This run uses the IHP SG13G2 PDK with a modified .lib file. The gates' delay, capacitance and power values were changed, so the results differ from those of the original IHP SG13G2. The other PDK files (.lef, .gds, wire RC) are unchanged.

===== src/rtl/uart_byte_tx_if.sv =====
// Byte handshake between the message selector and the UART transmitter.
interface uart_byte_tx_if;
   logic       send_en;
   logic [7:0] data_rx;
   logic       uart_tx;
   logic       tx_busy;
   logic       over_tx;

   // Selector side: issues byte requests and watches for frame completion.
   modport master (
      output send_en,
      output data_rx,
      input  uart_tx,
      input  tx_busy,
      input  over_tx
   );

   // Transmitter side.
   modport slave (
      input  send_en,
      input  data_rx,
      output uart_tx,
      output tx_busy,
      output over_tx
   );
endinterface


===== src/rtl/uart_byte_tx.sv =====
// uart_byte_tx: 8-bit LSB-first UART transmitter, optional parity, 1 or 2 stop bits.
// over_tx is raised during the last cycle of the final stop bit, so a selector
// that answers it with a registered send_en gets its next byte accepted on the
// first IDLE cycle, leaving exactly one idle-high cycle between frames.
module uart_byte_tx #(
   parameter int CLK_FREQ   = 50_000_000,
   parameter int BAUD       = 9600,
   parameter bit PARITY_EN  = 1'b0,
   parameter bit PARITY_ODD = 1'b0,
   parameter int STOP_BITS  = 1
) (
   input logic           clk,
   input logic           rst_n,
   uart_byte_tx_if.slave bus
);
   localparam int DIV   = CLK_FREQ / BAUD;
   localparam int CNT_W = $clog2(DIV);
   localparam logic [CNT_W-1:0] CNT_LAST  = CNT_W'(DIV - 1);
   localparam logic [CNT_W-1:0] CNT_PRE   = CNT_W'(DIV - 2);
   localparam logic             STOP_LAST = 1'(STOP_BITS - 1);

   typedef enum logic [2:0] {IDLE, START, DATA, PARITY, STOP} state_t;

   state_t           state;
   logic [CNT_W-1:0] cnt;
   logic [2:0]       bit_idx;
   logic             stop_idx;
   logic [7:0]       shreg;
   logic             par_bit;
   logic             tx_q;
   logic             busy_q;
   logic             over_q;
   logic             bit_end;

   assign bit_end     = (cnt == CNT_LAST);
   assign bus.uart_tx = tx_q;
   assign bus.tx_busy = busy_q;
   assign bus.over_tx = over_q;

   // Frame sequencer: owns state, baud counter, shifter and all registered outputs.
   always_ff @(posedge clk) begin
      if (!rst_n) begin
         state    <= IDLE;
         cnt      <= '0;
         bit_idx  <= '0;
         stop_idx <= 1'b0;
         shreg    <= '0;
         par_bit  <= 1'b0;
         tx_q     <= 1'b1;
         busy_q   <= 1'b0;
         over_q   <= 1'b0;
      end else begin
         over_q <= 1'b0;
         if (state != IDLE)
            cnt <= bit_end ? '0 : cnt + 1'b1;
         case (state)
            IDLE: begin
               // Parity is taken from the byte at acceptance; later data_rx
               // activity cannot disturb it.
               if (bus.send_en) begin
                  shreg   <= bus.data_rx;
                  par_bit <= (^bus.data_rx) ^ PARITY_ODD;
                  cnt     <= '0;
                  state   <= START;
                  tx_q    <= 1'b0;
                  busy_q  <= 1'b1;
               end
            end
            START: begin
               if (bit_end) begin
                  state   <= DATA;
                  bit_idx <= '0;
                  tx_q    <= shreg[0];
               end
            end
            DATA: begin
               if (bit_end) begin
                  shreg   <= {1'b0, shreg[7:1]};
                  bit_idx <= bit_idx + 1'b1;
                  if (bit_idx == 3'd7) begin
                     stop_idx <= 1'b0;
                     if (PARITY_EN) begin
                        state <= PARITY;
                        tx_q  <= par_bit;
                     end else begin
                        state <= STOP;
                        tx_q  <= 1'b1;
                     end
                  end else begin
                     tx_q <= shreg[1];
                  end
               end
            end
            PARITY: begin
               if (bit_end) begin
                  state <= STOP;
                  tx_q  <= 1'b1;
               end
            end
            STOP: begin
               if (stop_idx == STOP_LAST && cnt == CNT_PRE)
                  over_q <= 1'b1;
               if (bit_end) begin
                  if (stop_idx == STOP_LAST) begin
                     state  <= IDLE;
                     busy_q <= 1'b0;
                  end else begin
                     stop_idx <= stop_idx + 1'b1;
                  end
               end
            end
            default: state <= IDLE;
         endcase
      end
   end
endmodule

===== src/flat_wrapper.sv =====
// flat-port wrapper written by rule: the top's interface ports become plain ports
module uart_byte_tx_flat 
#(
   parameter int CLK_FREQ   = 50_000_000,
   parameter int BAUD       = 9600,
   parameter bit PARITY_EN  = 1'b0,
   parameter bit PARITY_ODD = 1'b0,
   parameter int STOP_BITS  = 1
)
  (clk, rst_n, bus_send_en, bus_data_rx, bus_uart_tx, bus_tx_busy, bus_over_tx);
  uart_byte_tx_if bus_i ();
  input logic clk;
  input logic rst_n;
  input wire logic [$bits(bus_i.send_en)-1:0] bus_send_en;
  input wire logic [$bits(bus_i.data_rx)-1:0] bus_data_rx;
  output wire logic [$bits(bus_i.uart_tx)-1:0] bus_uart_tx;
  output wire logic [$bits(bus_i.tx_busy)-1:0] bus_tx_busy;
  output wire logic [$bits(bus_i.over_tx)-1:0] bus_over_tx;
  assign bus_i.send_en = bus_send_en;
  assign bus_i.data_rx = bus_data_rx;
  assign bus_uart_tx = bus_i.uart_tx;
  assign bus_tx_busy = bus_i.tx_busy;
  assign bus_over_tx = bus_i.over_tx;
  uart_byte_tx #(.CLK_FREQ(CLK_FREQ), .BAUD(BAUD), .PARITY_EN(PARITY_EN), .PARITY_ODD(PARITY_ODD), .STOP_BITS(STOP_BITS)) u_core (.clk(clk), .rst_n(rst_n), .bus(bus_i));
endmodule

===== config.mk =====
export PLATFORM = ihp-sg13g2
export DESIGN_NAME = uart_byte_tx_flat
export DESIGN_NICKNAME = d
export VERILOG_FILES = /design/src/rtl/uart_byte_tx_if.sv /design/src/rtl/uart_byte_tx.sv /design/src/flat_wrapper.sv
export SDC_FILE = /design/constraint.sdc
export NUM_CORES = 1
export LEC_CHECK = 0
export BUFFER_PORTS_ARGS = -buffer_cell sg13g2_buf_2
export CAP_MARGIN = 20
export CORE_MARGIN = 22
export CORE_UTILIZATION = 45
export DETAILED_ROUTE_END_ITERATION = 10
export GPL_TIMING_DRIVEN = 1
export LIB_FILES = /design/modified/sg13g2_stdcell_typ_1p20V_25C.lib
export PLACE_DENSITY = 0.68
export SYNTH_ARGS = -nofsm -noshare
export SYNTH_HDL_FRONTEND = slang
export SYNTH_SLANG_ARGS = --single-unit

===== constraint.sdc =====
create_clock -name clk -period 2.9 [get_ports clk]
set_clock_uncertainty 0.05 [all_clocks]
set_input_delay 0.435 -clock clk [delete_from_list [all_inputs] [get_ports clk]]
set_output_delay 0.435 -clock clk [all_outputs]
set_load 0.03 [all_outputs]

===== ihp-sg13g2_excerpts/config.mk =====
# Some lines of ihp-sg13g2/config.mk
# A value set with ?= is a default, which the design's own settings replace.
export DONT_USE_CELLS += \
sg13g2_lgcp_1 \
sg13g2_sighold \
sg13g2_slgcp_1 \
sg13g2_dfrbp_2
export IO_PLACER_V ?= Metal2
export IO_PLACER_H ?= Metal3
export MIN_ROUTING_LAYER    ?= Metal2
export MAX_ROUTING_LAYER    ?= Metal5

===== ihp-sg13g2_excerpts/tech.lef =====
# Some lines of ihp-sg13g2/lef/sg13g2_tech.lef
LAYER Metal1
  TYPE ROUTING ;
  DIRECTION HORIZONTAL ;
  PITCH 0.42 ;
  WIDTH 0.16 ;
END Metal1
LAYER Metal2
  TYPE ROUTING ;
  DIRECTION VERTICAL ;
  PITCH 0.48 ;
  WIDTH 0.20 ;
END Metal2
LAYER Metal3
  TYPE ROUTING ;
  DIRECTION HORIZONTAL ;
  PITCH 0.42 ;
  WIDTH 0.20 ;
END Metal3
LAYER Metal4
  TYPE ROUTING ;
  DIRECTION VERTICAL ;
  PITCH 0.48 ;
  WIDTH 0.20 ;
END Metal4
LAYER Metal5
  TYPE ROUTING ;
  DIRECTION HORIZONTAL ;
  PITCH 0.42 ;
  WIDTH 0.20 ;
END Metal5
# Some lines of ihp-sg13g2/lef/sg13g2_stdcell.lef
SITE CoreSite
  CLASS CORE ;
  SIZE 0.48 BY 3.78 ;
END CoreSite

===== ihp-sg13g2_excerpts/setRC.tcl =====
# Some lines of ihp-sg13g2/setRC.tcl
# Resistance in kohm and capacitance in pF, per um of wire. Final timing uses extracted values instead.
set_layer_rc -layer Metal2 -resistance 2.53519E-03 -capacitance 1.69121E-04
set_layer_rc -layer Metal3 -resistance 1.54329E-03 -capacitance 1.82832E-04
set_layer_rc -layer Metal4 -resistance 6.31424E-04 -capacitance 1.66454E-04
set_layer_rc -layer Metal5 -resistance 6.84051E-04 -capacitance 8.57431E-05
set_wire_rc -signal -resistance 2.07259E-03 -capacitance 1.73072E-04
set_wire_rc -clock -resistance 2.48603E-03 -capacitance 1.44812E-04

===== ihp-sg13g2_excerpts/modified/cells.lib =====
/* Modified .lib (not the original IHP SG13G2 values) */
/* An excerpt, not the whole library; the values are the modified ones that the flow read. It holds,
   for a selection of cell families, the type with the most instances after synthesis of the first
   run. Some cells of the worst setup path after synthesis of the first run are included. Some of
   that path's arcs have their delay table, with only the index points near the path's slews and
   loads. The other tables are samples, cut to their first index points. Everything else is left
   out. */
/* /design/modified/sg13g2_stdcell_typ_1p20V_25C.lib (modified) */
library (sg13g2_stdcell_typ_1p20V_25C) {
  delay_model : table_lookup;
  capacitive_load_unit (1,pf);
  leakage_power_unit : "1pW";
  time_unit : "1ns";
  voltage_unit : "1V";
  nom_voltage : 1.2;
  power_lut_template (POWER_7x7ds1) {
    variable_1 : input_transition_time;
    variable_2 : total_output_net_capacitance;
  }
  lu_table_template (TIMING_DELAY_7x7ds1) {
    variable_1 : input_net_transition;
    variable_2 : total_output_net_capacitance;
  }
  power_lut_template (passive_POWER_7x1ds1) {
    variable_1 : input_transition_time;
  }
  cell (sg13g2_a21oi_1) {
    area : 9.072;
    cell_leakage_power : 58.3833;
    pin (Y) {
      direction : "output";
      function : "!((A1*A2)+B1)";
      timing () {
        related_pin : "A2";
        timing_sense : negative_unate;
        timing_type : combinational;
        cell_rise (TIMING_DELAY_7x7ds1) {
          index_1 ("0.0186, 0.0966, 0.174");
          index_2 ("0.001, 0.0234");
          values ( \
            "0.0516488, 0.175264", \
            "0.078137, 0.206459", \
            "0.0941278, 0.232627" \
          );
        }
      }
      internal_power () {
        related_pin : "B1";
        rise_power (POWER_7x7ds1) {
          index_1 ("0.0186, 0.0966, 0.174");
          index_2 ("0.001, 0.0234");
          values ( \
            "0.00114649, 0.00137523", \
            "0.0011161, 0.00124801", \
            "0.00119482, 0.00120887" \
          );
        }
      }
    }
    pin (A1) {
      direction : "input";
      capacitance : 0.0037674;
      rise_capacitance : 0.0037324;
      fall_capacitance : 0.0038024;
    }
    pin (A2) {
      direction : "input";
      capacitance : 0.00381186;
      rise_capacitance : 0.00386977;
      fall_capacitance : 0.00375395;
    }
    pin (B1) {
      direction : "input";
      capacitance : 0.00359786;
      rise_capacitance : 0.003686;
      fall_capacitance : 0.00350974;
    }
  }
  cell (sg13g2_and2_1) {
    area : 9.072;
    cell_leakage_power : 79.8138;
    pin (X) {
      direction : "output";
      function : "(A*B)";
      timing () {
        related_pin : "A";
        timing_sense : positive_unate;
        timing_type : combinational;
        cell_rise (TIMING_DELAY_7x7ds1) {
          index_1 ("0.0186, 0.0966, 0.174");
          index_2 ("0.001, 0.0234, 0.039");
          values ( \
            "0.0576788, 0.117521, 0.155543", \
            "0.0856839, 0.146373, 0.184329", \
            "0.104062, 0.16547, 0.203622" \
          );
        }
      }
    }
    pin (A) {
      direction : "input";
      capacitance : 0.0032799;
      rise_capacitance : 0.00328224;
      fall_capacitance : 0.00327755;
    }
    pin (B) {
      direction : "input";
      capacitance : 0.00327159;
      rise_capacitance : 0.00334045;
      fall_capacitance : 0.00320273;
    }
  }
  cell (sg13g2_buf_1) {
    area : 7.2576;
    cell_leakage_power : 41.9205;
    pin (X) {
      direction : "output";
      function : "A";
      timing () {
        related_pin : "A";
        timing_sense : positive_unate;
        timing_type : combinational;
        cell_rise (TIMING_DELAY_7x7ds1) {
          index_1 ("0.0186, 0.0966");
          index_2 ("0.001, 0.0234");
          values ( \
            "0.0417488, 0.0968646", \
            "0.0696984, 0.125352" \
          );
        }
      }
    }
    pin (A) {
      direction : "input";
      capacitance : 0.00248973;
      rise_capacitance : 0.002522;
      fall_capacitance : 0.00245746;
    }
  }
  cell (sg13g2_dfrbpq_1) {
    area : 48.9888;
    cell_leakage_power : 209.312;
    pin (Q) {
      direction : "output";
      function : "IQ";
      timing () {
        related_pin : "CLK";
        timing_sense : non_unate;
        timing_type : rising_edge;
        cell_fall (TIMING_DELAY_7x7ds1) {
          index_1 ("0.0186, 0.0966");
          index_2 ("0.001, 0.0234");
          values ( \
            "0.092571, 0.125471", \
            "0.115136, 0.148112" \
          );
        }
      }
    }
    pin (CLK) {
      direction : "input";
      capacitance : 0.00276968;
      rise_capacitance : 0.00296935;
      fall_capacitance : 0.00253673;
      internal_power () {
        rise_power (passive_POWER_7x1ds1) {
          index_1 ("0.0186, 0.0966");
          values ( \
            "0.00983165, 0.00948784" \
          );
        }
      }
    }
    pin (D) {
      direction : "input";
      capacitance : 0.00141962;
      rise_capacitance : 0.00140953;
      fall_capacitance : 0.00142972;
    }
    pin (RESET_B) {
      direction : "input";
      capacitance : 0.00508666;
      rise_capacitance : 0.00509659;
      fall_capacitance : 0.00507838;
    }
    ff (IQ,IQN) {
      clear : "RESET_B'";
      clocked_on : "CLK";
      next_state : "D";
    }
  }
  cell (sg13g2_inv_1) {
    area : 5.4432;
    cell_leakage_power : 26.4613;
    pin (Y) {
      direction : "output";
      function : "!(A)";
      timing () {
        related_pin : "A";
        timing_sense : negative_unate;
        timing_type : combinational;
        cell_rise (TIMING_DELAY_7x7ds1) {
          index_1 ("0.0186, 0.0966");
          index_2 ("0.001, 0.0234, 0.039");
          values ( \
            "0.0152179, 0.0628237, 0.0948214", \
            "0.0294767, 0.0942605, 0.127533" \
          );
        }
      }
    }
    pin (A) {
      direction : "input";
      capacitance : 0.00272408;
      rise_capacitance : 0.00277324;
      fall_capacitance : 0.00267492;
    }
  }
  cell (sg13g2_mux2_1) {
    area : 18.144;
    cell_leakage_power : 187.218;
    pin (X) {
      direction : "output";
      function : "(!S*A0)+(S*A1)";
      timing () {
        related_pin : "A0";
        timing_sense : positive_unate;
        timing_type : combinational;
        cell_rise (TIMING_DELAY_7x7ds1) {
          index_1 ("0.0186, 0.0966");
          index_2 ("0.001, 0.0234, 0.039");
          values ( \
            "0.049768, 0.0942547, 0.122218", \
            "0.0721395, 0.116836, 0.14486" \
          );
        }
      }
    }
    pin (A0) {
      direction : "input";
      capacitance : 0.00269713;
      rise_capacitance : 0.00273832;
      fall_capacitance : 0.00265594;
    }
    pin (A1) {
      direction : "input";
      capacitance : 0.00279807;
      rise_capacitance : 0.00283909;
      fall_capacitance : 0.00275705;
    }
    pin (S) {
      direction : "input";
      capacitance : 0.0048988;
      rise_capacitance : 0.00494369;
      fall_capacitance : 0.00485391;
    }
  }
  cell (sg13g2_nand2_1) {
    area : 7.2576;
    cell_leakage_power : 47.1224;
    pin (Y) {
      direction : "output";
      function : "!(A*B)";
    }
    pin (A) {
      direction : "input";
      capacitance : 0.00297251;
      rise_capacitance : 0.00301547;
      fall_capacitance : 0.00292955;
    }
    pin (B) {
      direction : "input";
      capacitance : 0.00306746;
      rise_capacitance : 0.00318891;
      fall_capacitance : 0.00294601;
    }
  }
  cell (sg13g2_nand3_1) {
    area : 9.072;
    pin (Y) {
      direction : "output";
      function : "!(A*B*C)";
      timing () {
        related_pin : "A";
        timing_sense : negative_unate;
        timing_type : combinational;
        cell_fall (TIMING_DELAY_7x7ds1) {
          index_1 ("0.174, 0.3294");
          index_2 ("0.001, 0.0234");
          values ( \
            "0.0702192, 0.20691", \
            "0.0886797, 0.25519" \
          );
        }
      }
    }
    pin (A) {
      direction : "input";
      capacitance : 0.00296616;
      rise_capacitance : 0.00300321;
      fall_capacitance : 0.00292911;
    }
    pin (B) {
      direction : "input";
      capacitance : 0.00309977;
      rise_capacitance : 0.00320836;
      fall_capacitance : 0.00299119;
    }
    pin (C) {
      direction : "input";
      capacitance : 0.00306855;
      rise_capacitance : 0.00319326;
      fall_capacitance : 0.00294383;
    }
  }
  cell (sg13g2_nor2_1) {
    area : 7.2576;
    cell_leakage_power : 40.6325;
    pin (Y) {
      direction : "output";
      function : "!(A+B)";
    }
    pin (A) {
      direction : "input";
      capacitance : 0.00334475;
      rise_capacitance : 0.0033134;
      fall_capacitance : 0.0033761;
    }
    pin (B) {
      direction : "input";
      capacitance : 0.00321097;
      rise_capacitance : 0.00329205;
      fall_capacitance : 0.00312987;
    }
  }
  cell (sg13g2_nor4_2) {
    area : 21.7728;
    pin (Y) {
      direction : "output";
      function : "!(A+B+C+D)";
      timing () {
        related_pin : "D";
        timing_sense : negative_unate;
        timing_type : combinational;
        cell_rise (TIMING_DELAY_7x7ds1) {
          index_1 ("0.0186, 0.0966");
          index_2 ("0.001, 0.0468");
          values ( \
            "0.0591526, 0.322918", \
            "0.0822103, 0.347254" \
          );
        }
      }
    }
    pin (A) {
      direction : "input";
      capacitance : 0.00633477;
      rise_capacitance : 0.00626159;
      fall_capacitance : 0.00640794;
    }
    pin (B) {
      direction : "input";
      capacitance : 0.00628888;
      rise_capacitance : 0.00626979;
      fall_capacitance : 0.00630795;
    }
    pin (C) {
      direction : "input";
      capacitance : 0.00623927;
      rise_capacitance : 0.00627017;
      fall_capacitance : 0.00620837;
    }
    pin (D) {
      direction : "input";
      capacitance : 0.00608737;
      rise_capacitance : 0.00629055;
      fall_capacitance : 0.00588419;
    }
  }
  cell (sg13g2_o21ai_1) {
    area : 9.072;
    cell_leakage_power : 69.652;
    pin (Y) {
      direction : "output";
      function : "!((A1+A2)*B1)";
      timing () {
        related_pin : "A1";
        timing_sense : negative_unate;
        timing_type : combinational;
        cell_rise (TIMING_DELAY_7x7ds1) {
          index_1 ("0.0186, 0.0966, 0.174");
          index_2 ("0.001, 0.0234, 0.039");
          values ( \
            "0.0581521, 0.194555, 0.287956", \
            "0.082953, 0.222748, 0.316395", \
            "0.0990791, 0.246876, 0.340865" \
          );
        }
      }
      internal_power () {
        related_pin : "B1";
        rise_power (POWER_7x7ds1) {
          index_1 ("0.0186, 0.0966");
          index_2 ("0.001, 0.0234");
          values ( \
            "0.00110473, 0.00143974", \
            "0.00100468, 0.00128577" \
          );
        }
      }
    }
    pin (A1) {
      direction : "input";
      capacitance : 0.00492246;
      rise_capacitance : 0.0050577;
      fall_capacitance : 0.00478722;
    }
    pin (A2) {
      direction : "input";
      capacitance : 0.00487728;
      rise_capacitance : 0.00515021;
      fall_capacitance : 0.00460434;
    }
    pin (B1) {
      direction : "input";
      capacitance : 0.00468606;
      rise_capacitance : 0.00481745;
      fall_capacitance : 0.00455467;
    }
  }
  cell (sg13g2_or4_1) {
    area : 14.5152;
    cell_leakage_power : 90.5996;
    pin (X) {
      direction : "output";
      function : "(A+B+C+D)";
      timing () {
        related_pin : "A";
        timing_sense : positive_unate;
        timing_type : combinational;
        cell_fall (TIMING_DELAY_7x7ds1) {
          index_1 ("0.0186, 0.0966, 0.174");
          index_2 ("0.001, 0.0234, 0.039");
          values ( \
            "0.182598, 0.267826, 0.308068", \
            "0.20826, 0.293467, 0.334413", \
            "0.226771, 0.312592, 0.353193" \
          );
        }
      }
      timing () {
        related_pin : "C";
        timing_sense : positive_unate;
        timing_type : combinational;
        cell_fall (TIMING_DELAY_7x7ds1) {
          index_1 ("0.0966, 0.174");
          index_2 ("0.001, 0.0234");
          values ( \
            "0.188028, 0.27356", \
            "0.208966, 0.295336" \
          );
        }
      }
    }
    pin (A) {
      direction : "input";
      capacitance : 0.0031313;
      rise_capacitance : 0.00314723;
      fall_capacitance : 0.00311536;
    }
    pin (B) {
      direction : "input";
      capacitance : 0.00302155;
      rise_capacitance : 0.00306402;
      fall_capacitance : 0.00297909;
    }
    pin (C) {
      direction : "input";
      capacitance : 0.00298191;
      rise_capacitance : 0.0030436;
      fall_capacitance : 0.00292024;
    }
    pin (D) {
      direction : "input";
      capacitance : 0.00288257;
      rise_capacitance : 0.00300875;
      fall_capacitance : 0.00275639;
    }
  }
  cell (sg13g2_tiehi) {
    area : 7.2576;
    cell_leakage_power : 24.3878;
    pin (L_HI) {
      direction : "output";
      function : "1";
    }
  }
  cell (sg13g2_xnor2_1) {
    area : 14.5152;
    cell_leakage_power : 118.808;
    pin (Y) {
      direction : "output";
      function : "!(A^B)";
      timing () {
        related_pin : "A";
        timing_sense : non_unate;
        timing_type : combinational;
        cell_rise (TIMING_DELAY_7x7ds1) {
          index_1 ("0.0186, 0.0966");
          index_2 ("0.001, 0.0234, 0.039");
          values ( \
            "0.0467806, 0.160317, 0.237658", \
            "0.0704665, 0.187981, 0.265636" \
          );
        }
      }
    }
    pin (A) {
      direction : "input";
      capacitance : 0.00668993;
      rise_capacitance : 0.00672943;
      fall_capacitance : 0.00665043;
    }
    pin (B) {
      direction : "input";
      capacitance : 0.00605509;
      rise_capacitance : 0.00608044;
      fall_capacitance : 0.00602974;
    }
  }
}

The following results are with the modified .lib, not the original.
# == Yosys cells after proc, flatten, opt, wreduce, memory -nomap -nowiden ==
# Index checks and enable logic that the tools add are counted.
# word_totals
reg_bits,31
word_cells,75
# classes
addsub,3
eq_ne,14
muxes,34
bitwise,1
reduce_logical,15
# ops
operator,count
13-bit 2-to-1 mux,4
3-bit 2-to-1 mux,9
13-bit equality test (second input constant),2
8-bit 2-to-1 mux,2
8-bit case mux with 2 select lines,1
3-bit case mux with 5 select lines,1
13-bit by 1-bit adder with 13-bit output (second input constant),1
1-bit 2-to-1 mux,13
2-bit by 1-bit inequality test with 1-bit output (second input constant),5
4-bit AND reduction,2
2-bit nonzero test,4
7-bit AND reduction,1
3-bit by 2-bit equality test with 1-bit output (second input constant),2
3-bit equality test (second input constant),2
3-bit case mux with 2 select lines,1
3-bit AND reduction,2
5-bit AND reduction,1
2-bit inequality test (second input constant),2
1-bit case mux with 2 select lines,2
1-bit case mux with 4 select lines,1
4-bit nonzero test,1
3-bit by 1-bit adder with 3-bit output (second input constant),1
3-bit by 1-bit equality test with 1-bit output (second input constant),1
3-bit logical NOT,1
other kinds (5),5

# == Longest topological paths before layout ==
# Gate-level depths: netlist of the first run.
# logic_depth
depth_word,5
depth_mapped,7
mapped_depth_nobuf,5

# == Worst setup path before layout of the first run ==
# Ideal clock, no wire load.
# synth_timing
path_kind,reg2reg
from,register u_core.cnt[5]
to,register u_core.bit_idx[2]
setup_ns,0.075
arrival_ns,1.010
required_time_ns,2.775
path_slack_ns,1.765
path_stages_with_launch,6
n_path_buf,0
cell_sequence,dfrbpq_1 -> or4_1 -> nor4_2 -> nand3_1 -> or4_1 -> a21oi_1
# synth_between
elab_chain_len,3
word_cells_on_any_way,4
classes_between,eq/ne (3); reduce/logical (1)
# synth_lines
item,line_no,rtl
"start, declared",uart_byte_tx.sv:25,logic [CNT_W-1:0] cnt;
"start signal, assigned",uart_byte_tx.sv:55,cnt <= bit_end ? '0 : cnt + 1'b1;
13-bit equality test (*),uart_byte_tx.sv:35,assign bit_end = (cnt == CNT_LAST);
2-bit by 1-bit inequality test with 1-bit output (no source line),--,
3-bit AND reduction (no source line) (*),--,
"end signal, assigned",uart_byte_tx.sv:79,bit_idx <= bit_idx + 1'b1;
"end, declared",uart_byte_tx.sv:26,logic [2:0] bit_idx;
# Every way passes the cells marked *; elsewhere a longest branch is shown, timed or not.
# A chain may end at the register's enable or synchronous reset.

# == Final worst setup path of the first run ==
# layout_timing
from,register u_core.cnt[5]
to,register u_core.shreg[6]
# layout_between
elab_chain_len,3
# layout_lines
item,line_no,rtl
13-bit equality test,uart_byte_tx.sv:35,
2-bit by 1-bit inequality test with 1-bit output (no source line),--,
3-bit AND reduction (no source line),--,
"end signal, assigned",uart_byte_tx.sv:61,shreg <= bus.data_rx;
"end signal, assigned",uart_byte_tx.sv:78,"shreg <= {1'b0, shreg[7:1]};"
"end, declared",uart_byte_tx.sv:28,logic [7:0] shreg;
# No other way between the ends.

# == Use of the excerpt's cells after synthesis of the first run ==
# synth_cells_by_type
cell_type,count,area_um2
dfrbpq_1,30,1469.7
nor2_1,22,159.7
a21oi_1,19,172.4
o21ai_1,18,163.3
nand2_1,14,101.6
nand3_1,10,90.7
mux2_1,9,163.3
buf_1,8,58.1
and2_1,6,54.4
or4_1,4,58.1
inv_1,4,21.8
xnor2_1,3,43.5
nor4_2,1,21.8
tiehi,1,7.3
types not in the excerpt (16),52,555.1
all cells,201,3140.7

# == Slew, load and delay along the worst setup path after synthesis of the first run ==
# Ideal clock, no wire load.
# synth_path_start
path_kind,reg2reg
launch_clk_at_ns,0.0000
# synth_path_arcs
cell_type,arc,edge_in_out,input_slew_ns,fanout,load_pF,cell_delay_ns,out_arrival_ns
dfrbpq_1,CLK->Q,rise->fall,0.0000,4,0.0132,0.1051,0.1051
or4_1,A->X,fall->fall,0.0297,1,0.0059,0.2048,0.3099
nor4_2,D->Y,fall->rise,0.0503,8,0.0299,0.2355,0.5454
nand3_1,A->Y,rise->fall,0.2920,4,0.0154,0.1870,0.7324
or4_1,C->X,fall->fall,0.1554,1,0.0038,0.2145,0.9469
a21oi_1,A2->Y,fall->rise,0.0448,1,0.0014,0.0628,1.0098
# synth_path_end
arrival_ns,1.0098
required_time_ns,2.7749
path_slack_ns,1.7651

The following results are with the modified .lib, not the original.
==> results.cfg, run 1 <==
[timing]
max_clock_freq_ghz = 0.747
fin_crit_sh = 0.462
hold_viol_final = 0
final.setup.tns_ns = 0
setup_viol = 0
min_period_ns = 1.34
rsz0062_at_grt = false
maxSlewViolCount = 0
finalWorstSetupSlack_ns = 1.56
slew_headroom = 0.849
drv_fanout = 0
tightest_slew_ns = 0.378

[place]
gp_congestion = 0.481
place_inst = 243
detailed_place_hpwl_um = 3930
placed_area_um2 = 3450
port_buffers = 13
dpl_worst_slack_ns = 1.53

[clocking]
cts_resized = 0
cts_root_buf = buf_4
ctsHoldBuffers = 0
postCtsSetupRepairBufs = 0
htreeDepth = 3
clockBufferDepth = 2
cts_tree = built
path_clk_slew_ns = 0.03
numCtsBuffers = 9
clock_sinks = 30
insertion_delay_ns = 0.18

[worst_hold_path]
worstHoldStart = u_core.shreg[7]
holdCritPathClass = flop to flop
min_path_cells = 2
hold_end = u_core.shreg[7]

[worst_setup_path]
slowest_stage = nor4_2
reg2reg_slack_ns = 1.56
reg2regPathDepth = 6
r2r-start = u_core.cnt[5]
critPathMaxFanout = 8
arrival_ns = 1.39
path_cells = or4_1, nor4_2, a21oi_2, buf_1, nor2b_1, nor3_1
critPathLaunchType = flop
cpPeakStageDelay_ns = 0.31
path_class = flop to flop
worst_ep_required_time_ns = 2.95
worstReg2RegEnd = u_core.shreg[6]
endpoint_kind = flop

[floorplan]
fp-row-count = 21
fp.coreArea_um2 = 6590
dieWidth_um = 128
well_tap_count = 0
design.die.area_um2 = 16300
initial_core_util = 0.476
io_pins = 14
fp.dieH_um = 128

[yosys]
synth_cell_types = 30
ys_warn_count = 1
netlist_instances = 201
synth.avg_cell_area_um2 = 15.6
ys_seq_elements = 30
seq_area_frac_synth = 0.468
syn-cell-area_um2 = 3140

[global_routing]
grt_pass1_vias = 1485
grt.total_usage = 0.0495
grt_max_degree = 9
grt_pass1_wl_um = 8740
antenna_found_initial = 0
grt.overflow.total = 0

[power]
swShare = 0.212
p_int_w = 0.000668
power.switching_w = 0.000179
clockPowerShare = 0.246
p_seq_frac = 0.632
p_leak_nw = 84.4
power_frac_comb = 0.123
ir_drop_mv = 2.57
powerDensity_nw_per_um2 = 235

[drt]
wirelength_um = 5230
initialDrtViolationCount = 53
routed_via_density = 5.72
via_count = 1453
wl_per_cell_um = 20.6
ant_nets = 0
first_pass_iters = 4
drc = 0

[final_layout]
nets = 265
antennaDiodeCount = 0
fin_util = 0.546
final_cells = 254
fillers = 408
stdcell_area_um2 = 3600
syn2layout_area_growth_pct = 14.6
drive_gt1_frac = 0.110

[run]
cap_violations = 0

[run_status]
outcome = complete, no violations
-- area by class of cell --
cell class	count	area, um^2	area share
clock buffer	11	149	0.0413
inverter	4	21.8	0.00605
multi-input combinational	156	1550	0.431
sequential	30	1470	0.408
tie	30	218	0.0605
timing repair buffer	23	191	0.0529
-- critical path: cells and delay by family, from the launching register on --
family          cells  cell delay [ns]
buf+inv             1             0.16
flops               1             0.12
compound gates      1             0.22
simple gates        4             0.72
-- layout by cell type (no fill, tap or decap) --
master | netlist | routed
and4_1 | 1 | 1
o21ai_1 | 18 | 18
nand2b_1 | 8 | 8
a22oi_1 | 2 | 2
or2_2 | 1 | 1
buf_1 | 8 | 10
buf_2 | 1 | 15
xnor2_1 | 3 | 3
or3_1 | 1 | 1
nor2_1 | 22 | 22
nor3_2 | 1 | 1
tiehi | 1 | 30
nor2b_1 | 7 | 7
nand2_1 | 14 | 14
a21oi_2 | 1 | 1
nand3_1 | 10 | 10
nand3b_1 | 4 | 4
dfrbpq_1 | 30 | 30
inv_1 | 4 | 4
buf_4 | 0 | 9
or2_1 | 2 | 2
nor3_1 | 12 | 12
a21oi_1 | 19 | 19
and2_1 | 6 | 6
or4_1 | 4 | 4
nor4_2 | 1 | 1
mux2_1 | 9 | 9
nand4_1 | 6 | 6
a221oi_1 | 1 | 1
and3_1 | 3 | 3
-- state kept, by name (all words and copies together), names as in the netlist --
| name | cells |
|---|---|
| u_core.bit_idx | 3 |
| u_core.bus.over_tx | 1 |
| u_core.cnt | 13 |
| u_core.bus.uart_tx | 1 |
| u_core.bus.tx_busy | 1 |
| u_core.shreg | 8 |
| u_core.state | 3 |
-- cell families (layout without fill, tap and decap cells) --
logic type	Yosys count	after routing	synth area share
and+or+nand+nor	103	103	0.305
AOI/OAI and AO/OA	41	41	0.123
DFF	30	30	0.468
buffers and inverters	14	38	0.0358
muxes	9	9	0.0520
xor gates and xnor gates	3	3	0.0139
other	1	30	0.00231
-- stage by stage --
step                power [W]  hold WS (ns)
floorplan            0.000614         0.133
global placement     0.000641         0.149
detailed placement   0.000643         0.153
CTS                  0.000853         0.157
global route         0.000886         0.175
finish               0.000847         0.155
-- power groups by stage --
stage	Combinational [W]	Clock, W	Sequential [W]
2_1_floorplan	0.0000768	0	0.000538
3_3_place_gp	0.000102	0	0.000539
3_5_place_dp	0.000104	0	0.000539
4_1_cts	0.000104	0.000214	0.000535
5_1_grt	0.000116	0.000233	0.000536
6_report	0.000104	0.000208	0.000535
-- Yosys cell counts --
master,count,share of area
a21oi_1,19,0.055
o21ai_1,18,0.052
nand3_1,10,0.029
dfrbpq_1,30,0.47
and4_1,1,0.0046
buf_2,1,0.0029
a21oi_2,1,0.0046
nor4_2,1,0.0069
a22oi_1,2,0.0069
nor3_1,12,0.035
buf_8,1,0.0075
nand2_1,14,0.032
buf_1,8,0.018
nand2b_1,8,0.023
or3_1,1,0.0040
or2_2,1,0.0035
and2_1,6,0.017
nor3_2,1,0.0052
xnor2_1,3,0.014
mux2_1,9,0.052
tiehi,1,0.0023
nor2b_1,7,0.020
and3_1,3,0.012
nand3b_1,4,0.016
nor2_1,22,0.051
or2_1,2,0.0058
a221oi_1,1,0.0046
inv_1,4,0.0069
nand4_1,6,0.021
or4_1,4,0.018
-- routing by layer --
layer | vias up | wire (um) | part of all wire | global-route usage
Metal1 | 809 | - | - | -
Metal2 | 632 | 2930 | 0.56 | 0.130
Metal3 | 12 | 2220 | 0.42 | 0.0752
Metal4 | 0 | 80 | 0.015 | 0
Metal5 | - | 0 | 0 | 0
-- worst max-delay path by stage --
stage / from / to / slack (ns) / cells past startpoint
final: u_core.cnt[5] / u_core.shreg[6] / 1.56 / 6
after global routing: u_core.cnt[5] / u_core.shreg[6] / 1.42 / 6
after CTS: u_core.cnt[5] / u_core.shreg[6] / 1.51 / 6
after detailed placement: u_core.cnt[5] / u_core.shreg[6] / 1.53 / 6
after global placement: u_core.cnt[5] / u_core.bit_idx[2] / 1.60 / 5
after floorplan: u_core.cnt[5] / u_core.bit_idx[2] / 1.77 / 5
No activity file was read; power rests on OpenSTA's default activity.
==> inputs of run 2 (changes only) <==
--- a/config.mk
+++ b/config.mk
@@ -12,7 +12,7 @@
 export DETAILED_ROUTE_END_ITERATION = 10
 export GPL_TIMING_DRIVEN = 1
 export LIB_FILES = /design/modified/sg13g2_stdcell_typ_1p20V_25C.lib
-export PLACE_DENSITY = 0.68
+export PLACE_DENSITY = 0.7
 export SYNTH_ARGS = -nofsm -noshare
 export SYNTH_HDL_FRONTEND = slang
 export SYNTH_SLANG_ARGS = --single-unit
==> constraint.sdc (replaced) <==
create_clock -name clk -period 1.1 [get_ports clk]
set_clock_uncertainty 0.05 [all_clocks]
set_input_delay 0.165 -clock clk [delete_from_list [all_inputs] [get_ports clk]]
set_output_delay 0.165 -clock clk [all_outputs]
set_load 0.03 [all_outputs]
The following results are with the modified .lib, not the original.
==> results.cfg, run 2 (same netlist as run 1, synthesis figures left out) <==
[run_status]
outcome = complete, no violations

[power]
powerDensity_nw_per_um2 = 613
power_w = 0.00233
ir_drop_mv = 6.00
p_leak_nw = 82.3

[worst_setup_path]
worstReg2RegEnd = u_core.bit_idx[2]
reg2reg_slack_ns = 0.09
crit_path_start = u_core.cnt[11]
critPathMaxFanout = 8
path_class = flop to flop
worst_ep_required_time_ns = 1.16
arrival_ns = 1.07
reg2regPathDepth = 7
crit_end = u_core.bit_idx[2]
endpoint_kind = flop
r2r-start = u_core.cnt[11]
critPathLaunchType = flop

[floorplan]
design.die.area_um2 = 16300
fp-row-count = 21
initial_core_util = 0.476
dieWidth_um = 128
fp.coreArea_um2 = 6590
io_pins = 14
well_tap_count = 0
fp.dieH_um = 128

[clocking]
htreeDepth = 3
ctsHoldBuffers = 0
cts_root_buf = buf_4
clockBufferDepth = 2
insertion_delay_ns = 0.18
cts_tree = built
numCtsBuffers = 9
path_clk_slew_ns = 0.03
clock_sinks = 30

[global_routing]
grt_pass1_wl_um = 8710
grt.total_usage = 0.0486
antenna_found_initial = 0
grt.overflow.total = 0
grt_pass1_vias = 1530
grt_max_degree = 9

[place]
detailed_place_hpwl_um = 4060
gp_congestion = 0.475
port_buffers = 13
place_inst = 257
placed_area_um2 = 3560

[final_layout]
layout_commonest_cell = tiehi
syn2layout_area_growth_pct = 20.9
largestRegisters = u_core.cnt (13), u_core.shreg (8)
nets = 283
largest-register = u_core.cnt
stdcell_area_um2 = 3800
drive_gt1_frac = 0.130
antennaDiodeCount = 0
final_cells = 277
layout_common_cells = tiehi, dfrbpq_1, buf_1, nor2_1, buf_2
largest_reg_flops = 13

[timing]
min_period_ns = 1.01
fin_crit_sh = 0.915
hold_viol_final = 0
setup_viol = 0
max_clock_freq_ghz = 0.994
maxSlewViolCount = 0
drv_fanout = 0
tightest_slew_ns = 0.199
slew_headroom = 0.920
rsz0062_at_grt = false

[drt]
drc = 0
first_pass_iters = 4
routed_via_density = 5.53
initialDrtViolationCount = 112
via_count = 1532
wl_per_cell_um = 19.2
wirelength_um = 5330
ant_nets = 0

[run]
cap_violations = 0

[worst_hold_path]
holdCritPathClass = input port to flop
-- run 2: cell count changes in the layout (fill, tap and decap cells not counted) --
cell      previous run  this run
buf_1               10        27
buf_2               15        19
buf_4                9        11
a21oi_1             19        18
a21oi_2              1         2
dfrbpq_1            30        29
dfrbpq_2             0         1
-- run 2: worst min path at each step --
stage | startpoint | slack [ns] | depth (start not counted) | endpoint
6_report | bus_data_rx[7] | 0.09 | 3 | u_core.shreg[7]
3_3_place_gp | u_core.cnt[8] | 0.15 | 2 | u_core.cnt[8]
2_1_floorplan | u_core.shreg[7] | 0.13 | 2 | u_core.shreg[7]
4_1_cts | bus_data_rx[7] | 0.08 | 3 | u_core.shreg[7]
3_5_place_dp | u_core.shreg[7] | 0.15 | 2 | u_core.shreg[7]
5_1_grt | bus_data_rx[7] | 0.09 | 3 | u_core.shreg[7]
-- run 2: per-layer routing --
layer	vias up	track usage	routed length (um)	share of wire
Metal1	847	-	-	-
Metal2	667	0.124	2890	0.54
Metal3	18	0.0764	2360	0.44
Metal4	0	0	81	0.015
Metal5	-	0	0	0
-- run 2: per-stage QoR --
step / TNS [ns] / hold WS [ns] / worst slack [ns] / util
floorplan: -0.0370 / 0.133 / -0.0249 / -
global placement: 0 / 0.154 / 0.0490 / 0.540
detailed placement: 0 / 0.152 / 0.0298 / 0.540
CTS: 0 / 0.0806 / 0.0198 / 0.568
global route: 0 / 0.0886 / 0.00323 / 0.576
finish: 0 / 0.0892 / 0.0936 / 0.576
-- run 2: power breakdown --
group	switching, W	internal (W)	total, W
combinational	0.000181	0.000110	0.000291
clock	0.000291	0.000331	0.000623
sequential	0.0000334	0.00138	0.00141
-- run 2: repair_timing --
item                       CTS  global route
setup endpoints to repair    0             8
setup buffers                0             4
gates resized for setup      0             5
-- run 2: final cells by class --
| class | count | area, um^2 |
|---|---|---|
| Fill cell | 371 | 2800 |
| Multi-Input combinational cell | 156 | 1560 |
| Sequential cell | 30 | 1470 |
| Timing Repair Buffer | 41 | 343 |
| Tie cell | 30 | 218 |
| Clock buffer | 16 | 185 |
| Inverter | 4 | 21.8 |
-- run 2: worst max-delay path, cell delays in order (launching register included) --
cell and delay [ns]:
dfrbpq_1 0.12, or4_1 0.20, nor4_2 0.09, buf_4 0.12, nand3_1 0.08, buf_2 0.10, o21ai_1 0.09, a21oi_1 0.07
==> inputs of run 3 (changes only) <==
--- a/config.mk
+++ b/config.mk
@@ -5,14 +5,18 @@
 export SDC_FILE = /design/constraint.sdc
 export NUM_CORES = 1
 export LEC_CHECK = 0
+export ABC_AREA = 1
 export BUFFER_PORTS_ARGS = -buffer_cell sg13g2_buf_2
 export CAP_MARGIN = 20
+export CELL_PAD_IN_SITES_DETAIL_PLACEMENT = 0
+export CELL_PAD_IN_SITES_GLOBAL_PLACEMENT = 1
 export CORE_MARGIN = 22
-export CORE_UTILIZATION = 45
+export CORE_UTILIZATION = 41
+export CTS_BUF_LIST = sg13g2_buf_4 sg13g2_buf_8 sg13g2_buf_16
 export DETAILED_ROUTE_END_ITERATION = 10
 export GPL_TIMING_DRIVEN = 1
 export LIB_FILES = /design/modified/sg13g2_stdcell_typ_1p20V_25C.lib
-export PLACE_DENSITY = 0.7
+export PLACE_DENSITY = 0.8
 export SYNTH_ARGS = -nofsm -noshare
 export SYNTH_HDL_FRONTEND = slang
 export SYNTH_SLANG_ARGS = --single-unit
The following results are with the modified .lib, not the original.
==> results.cfg, run 3 <==
[run_status]
outcome = complete, no violations

[worst_setup_path]
critPathLaunchType = flop
r2r-start = u_core.cnt[4]
path_class = flop to flop
reg2regPathDepth = 11
worst_ep_required_time_ns = 1.17
arrival_ns = 1.06
endpoint_kind = flop
critPathMaxFanout = 6
worstReg2RegEnd = u_core.shreg[0]
reg2reg_slack_ns = 0.10

[floorplan]
dieWidth_um = 133
design.die.area_um2 = 17600
io_pins = 14
well_tap_count = 0
initial_core_util = 0.421
fp.dieH_um = 133
fp.coreArea_um2 = 7680
fp-row-count = 23

[drt]
routed_via_density = 5.14
initialDrtViolationCount = 56
via_count = 1640
wirelength_um = 5440
drc = 0
first_pass_iters = 4
wl_per_cell_um = 17.1
ant_nets = 0

[timing]
slew_headroom = 0.909
max_clock_freq_ghz = 1.00
fin_crit_sh = 0.908
hold_viol_final = 0
hold_slack_ns = 0.0858
maxSlewViolCount = 0
drv_fanout = 0
final.setup.tns_ns = 0
setup_viol = 0
tightest_slew_ns = 0.229
min_period_ns = 0.999

[power]
powerDensity_nw_per_um2 = 804
ir_drop_mv = 10.6
p_leak_nw = 108

[final_layout]
final_cells = 319
layout_commonest_cell = nand2_1
largest_reg_flops = 13
stdcell_area_um2 = 3820
layout_common_cells = nand2_1, inv_1, dfrbpq_1, tiehi, nand3_1
syn2layout_area_growth_pct = 18.1
largestRegisters = u_core.cnt (13), u_core.shreg (8)
antennaDiodeCount = 0
nets = 330
fillers = 473
largest-register = u_core.cnt
drive_gt1_frac = 0.107
fin_util = 0.497

[clocking]
cts_tree = built
path_clk_slew_ns = 0.03
clock_sinks = 30
insertion_delay_ns = 0.18
ctsHoldBuffers = 0
htreeDepth = 3
cts_root_buf = buf_4
numCtsBuffers = 9
clockBufferDepth = 2

[yosys]
synth_cell_types = 22
synth.top_cell.area_share = 0.454
yosysTopAreaCell = dfrbpq_1
ys_seq_elements = 30
syn-cell-area_um2 = 3240
synthTopCellsByArea = dfrbpq_1, nand2_1, nand3_1, inv_1, o21ai_1
ys_warn_count = 1
synth.top_cells.by_count = nand2_1, inv_1, dfrbpq_1
seq_area_frac_synth = 0.454
synth.avg_cell_area_um2 = 12.8
netlist_instances = 253
synth_flop_cell = dfrbpq_1
synth_most_common_cell = nand2_1

[place]
placed_area_um2 = 3630
detailed_place_hpwl_um = 4230
place_inst = 303
gp_congestion = 0.491
port_buffers = 13

[global_routing]
grt_pass1_vias = 1690
grt.overflow.total = 0
grt_max_degree = 9
antenna_found_initial = 0
grt.total_usage = 0.0462
grt_pass1_wl_um = 9040

[worst_hold_path]
min_path_cells = 3
holdCritPathClass = input port to flop
hold_end = u_core.cnt[1]
worstHoldStart = rst_n

[run]
cap_violations = 0
==> run 3: cell count changes in the layout (fill, tap and decap cells not counted), sizes merged, moves of 5 or more <==
| cell | before | now |
|---|---|---|
| nand2 | 14 | 69 |
| inv | 4 | 48 |
| nand3 | 10 | 28 |
| a21oi | 20 | 3 |
| buf | 57 | 40 |
| mux2 | 9 | 0 |
| nor3 | 13 | 4 |
| and2 | 6 | 0 |
| nor2 | 22 | 16 |
| o21ai | 18 | 24 |
| a21o | 0 | 5 |
| nor2b | 7 | 12 |
==> run 3: worst max-delay path: stages (launching register included) <==
cell	delay, ns
dfrbpq_1	0.14
inv_1	0.05
nor2_1	0.05
nand2_1	0.05
nor2_2	0.07
nand3_1	0.14
inv_2	0.05
nand2_2	0.06
nand2_2	0.07
buf_1	0.08
nand3_1	0.05
nor2b_1	0.07
==> run 3: routing by layer <==
layer   routed length [um]  track usage
Metal2                2870        0.114
Metal3                2530       0.0753
Metal4                  42            0
Metal5                   0            0
==> run 3: worst max path at each step <==
| stage | to | slack (ns) | start |
|---|---|---|---|
| detailed placement | u_core.shreg[4] | 0.06 | u_core.cnt[4] |
| global placement | u_core.shreg[5] | 0.07 | u_core.cnt[4] |
| CTS | u_core.shreg[2] | 0.05 | u_core.cnt[4] |
| floorplan | u_core.shreg[4] | 0.19 | u_core.cnt[1] |
| finish | u_core.shreg[0] | 0.10 | u_core.cnt[4] |
| global route | u_core.state[2] | -0.003 | u_core.cnt[4] |
==> run 3: kinds of logic (layout without fill, tap and decap cells) <==
group | Yosys count | after routing | share of synthesized area
AND/OR/NAND/NOR | 139 | 139 | 0.354
other | 1 | 30 | 0.00224
AO/OA/AOI/OAI | 32 | 32 | 0.0953
buffers and inverters | 51 | 88 | 0.0942
flip-flops | 30 | 30 | 0.454
==> run 3: final cells by class <==
| cell class | instances | area [um^2] | area share |
|---|---|---|---|
| Clock inverter | 2 | 10.9 | 0.00285 |
| Tie cell | 30 | 218 | 0.0570 |
| Timing Repair Buffer | 31 | 274 | 0.0717 |
| Multi-Input combinational cell | 171 | 1460 | 0.383 |
| Clock buffer | 9 | 131 | 0.0342 |
| Sequential cell | 30 | 1470 | 0.385 |
| Inverter | 46 | 252 | 0.0660 |
==> run 3: through the flow <==
| stage | setup slack, ns | power, W |
|---|---|---|
| 4_1_cts | 0.0507 | 0.00307 |
| 3_3_place_gp | 0.0657 | 0.00252 |
| 2_1_floorplan | 0.186 | 0.00228 |
| 5_1_grt | -0.00308 | 0.00328 |
| 3_5_place_dp | 0.0555 | 0.00251 |
| 6_report | 0.101 | 0.00307 |
==> run 3: timing repair <==
action / 4_1_cts / 5_1_grt
gates resized for setup: 0 / 3
setup buffers: 0 / 5
setup endpoints to repair: 0 / 13
==> run 3: power breakdown <==
part	switching [W]	internal, W
logic	0.000615	0.000297
registers	0.0000954	0.00153
clock network	0.000275	0.000262
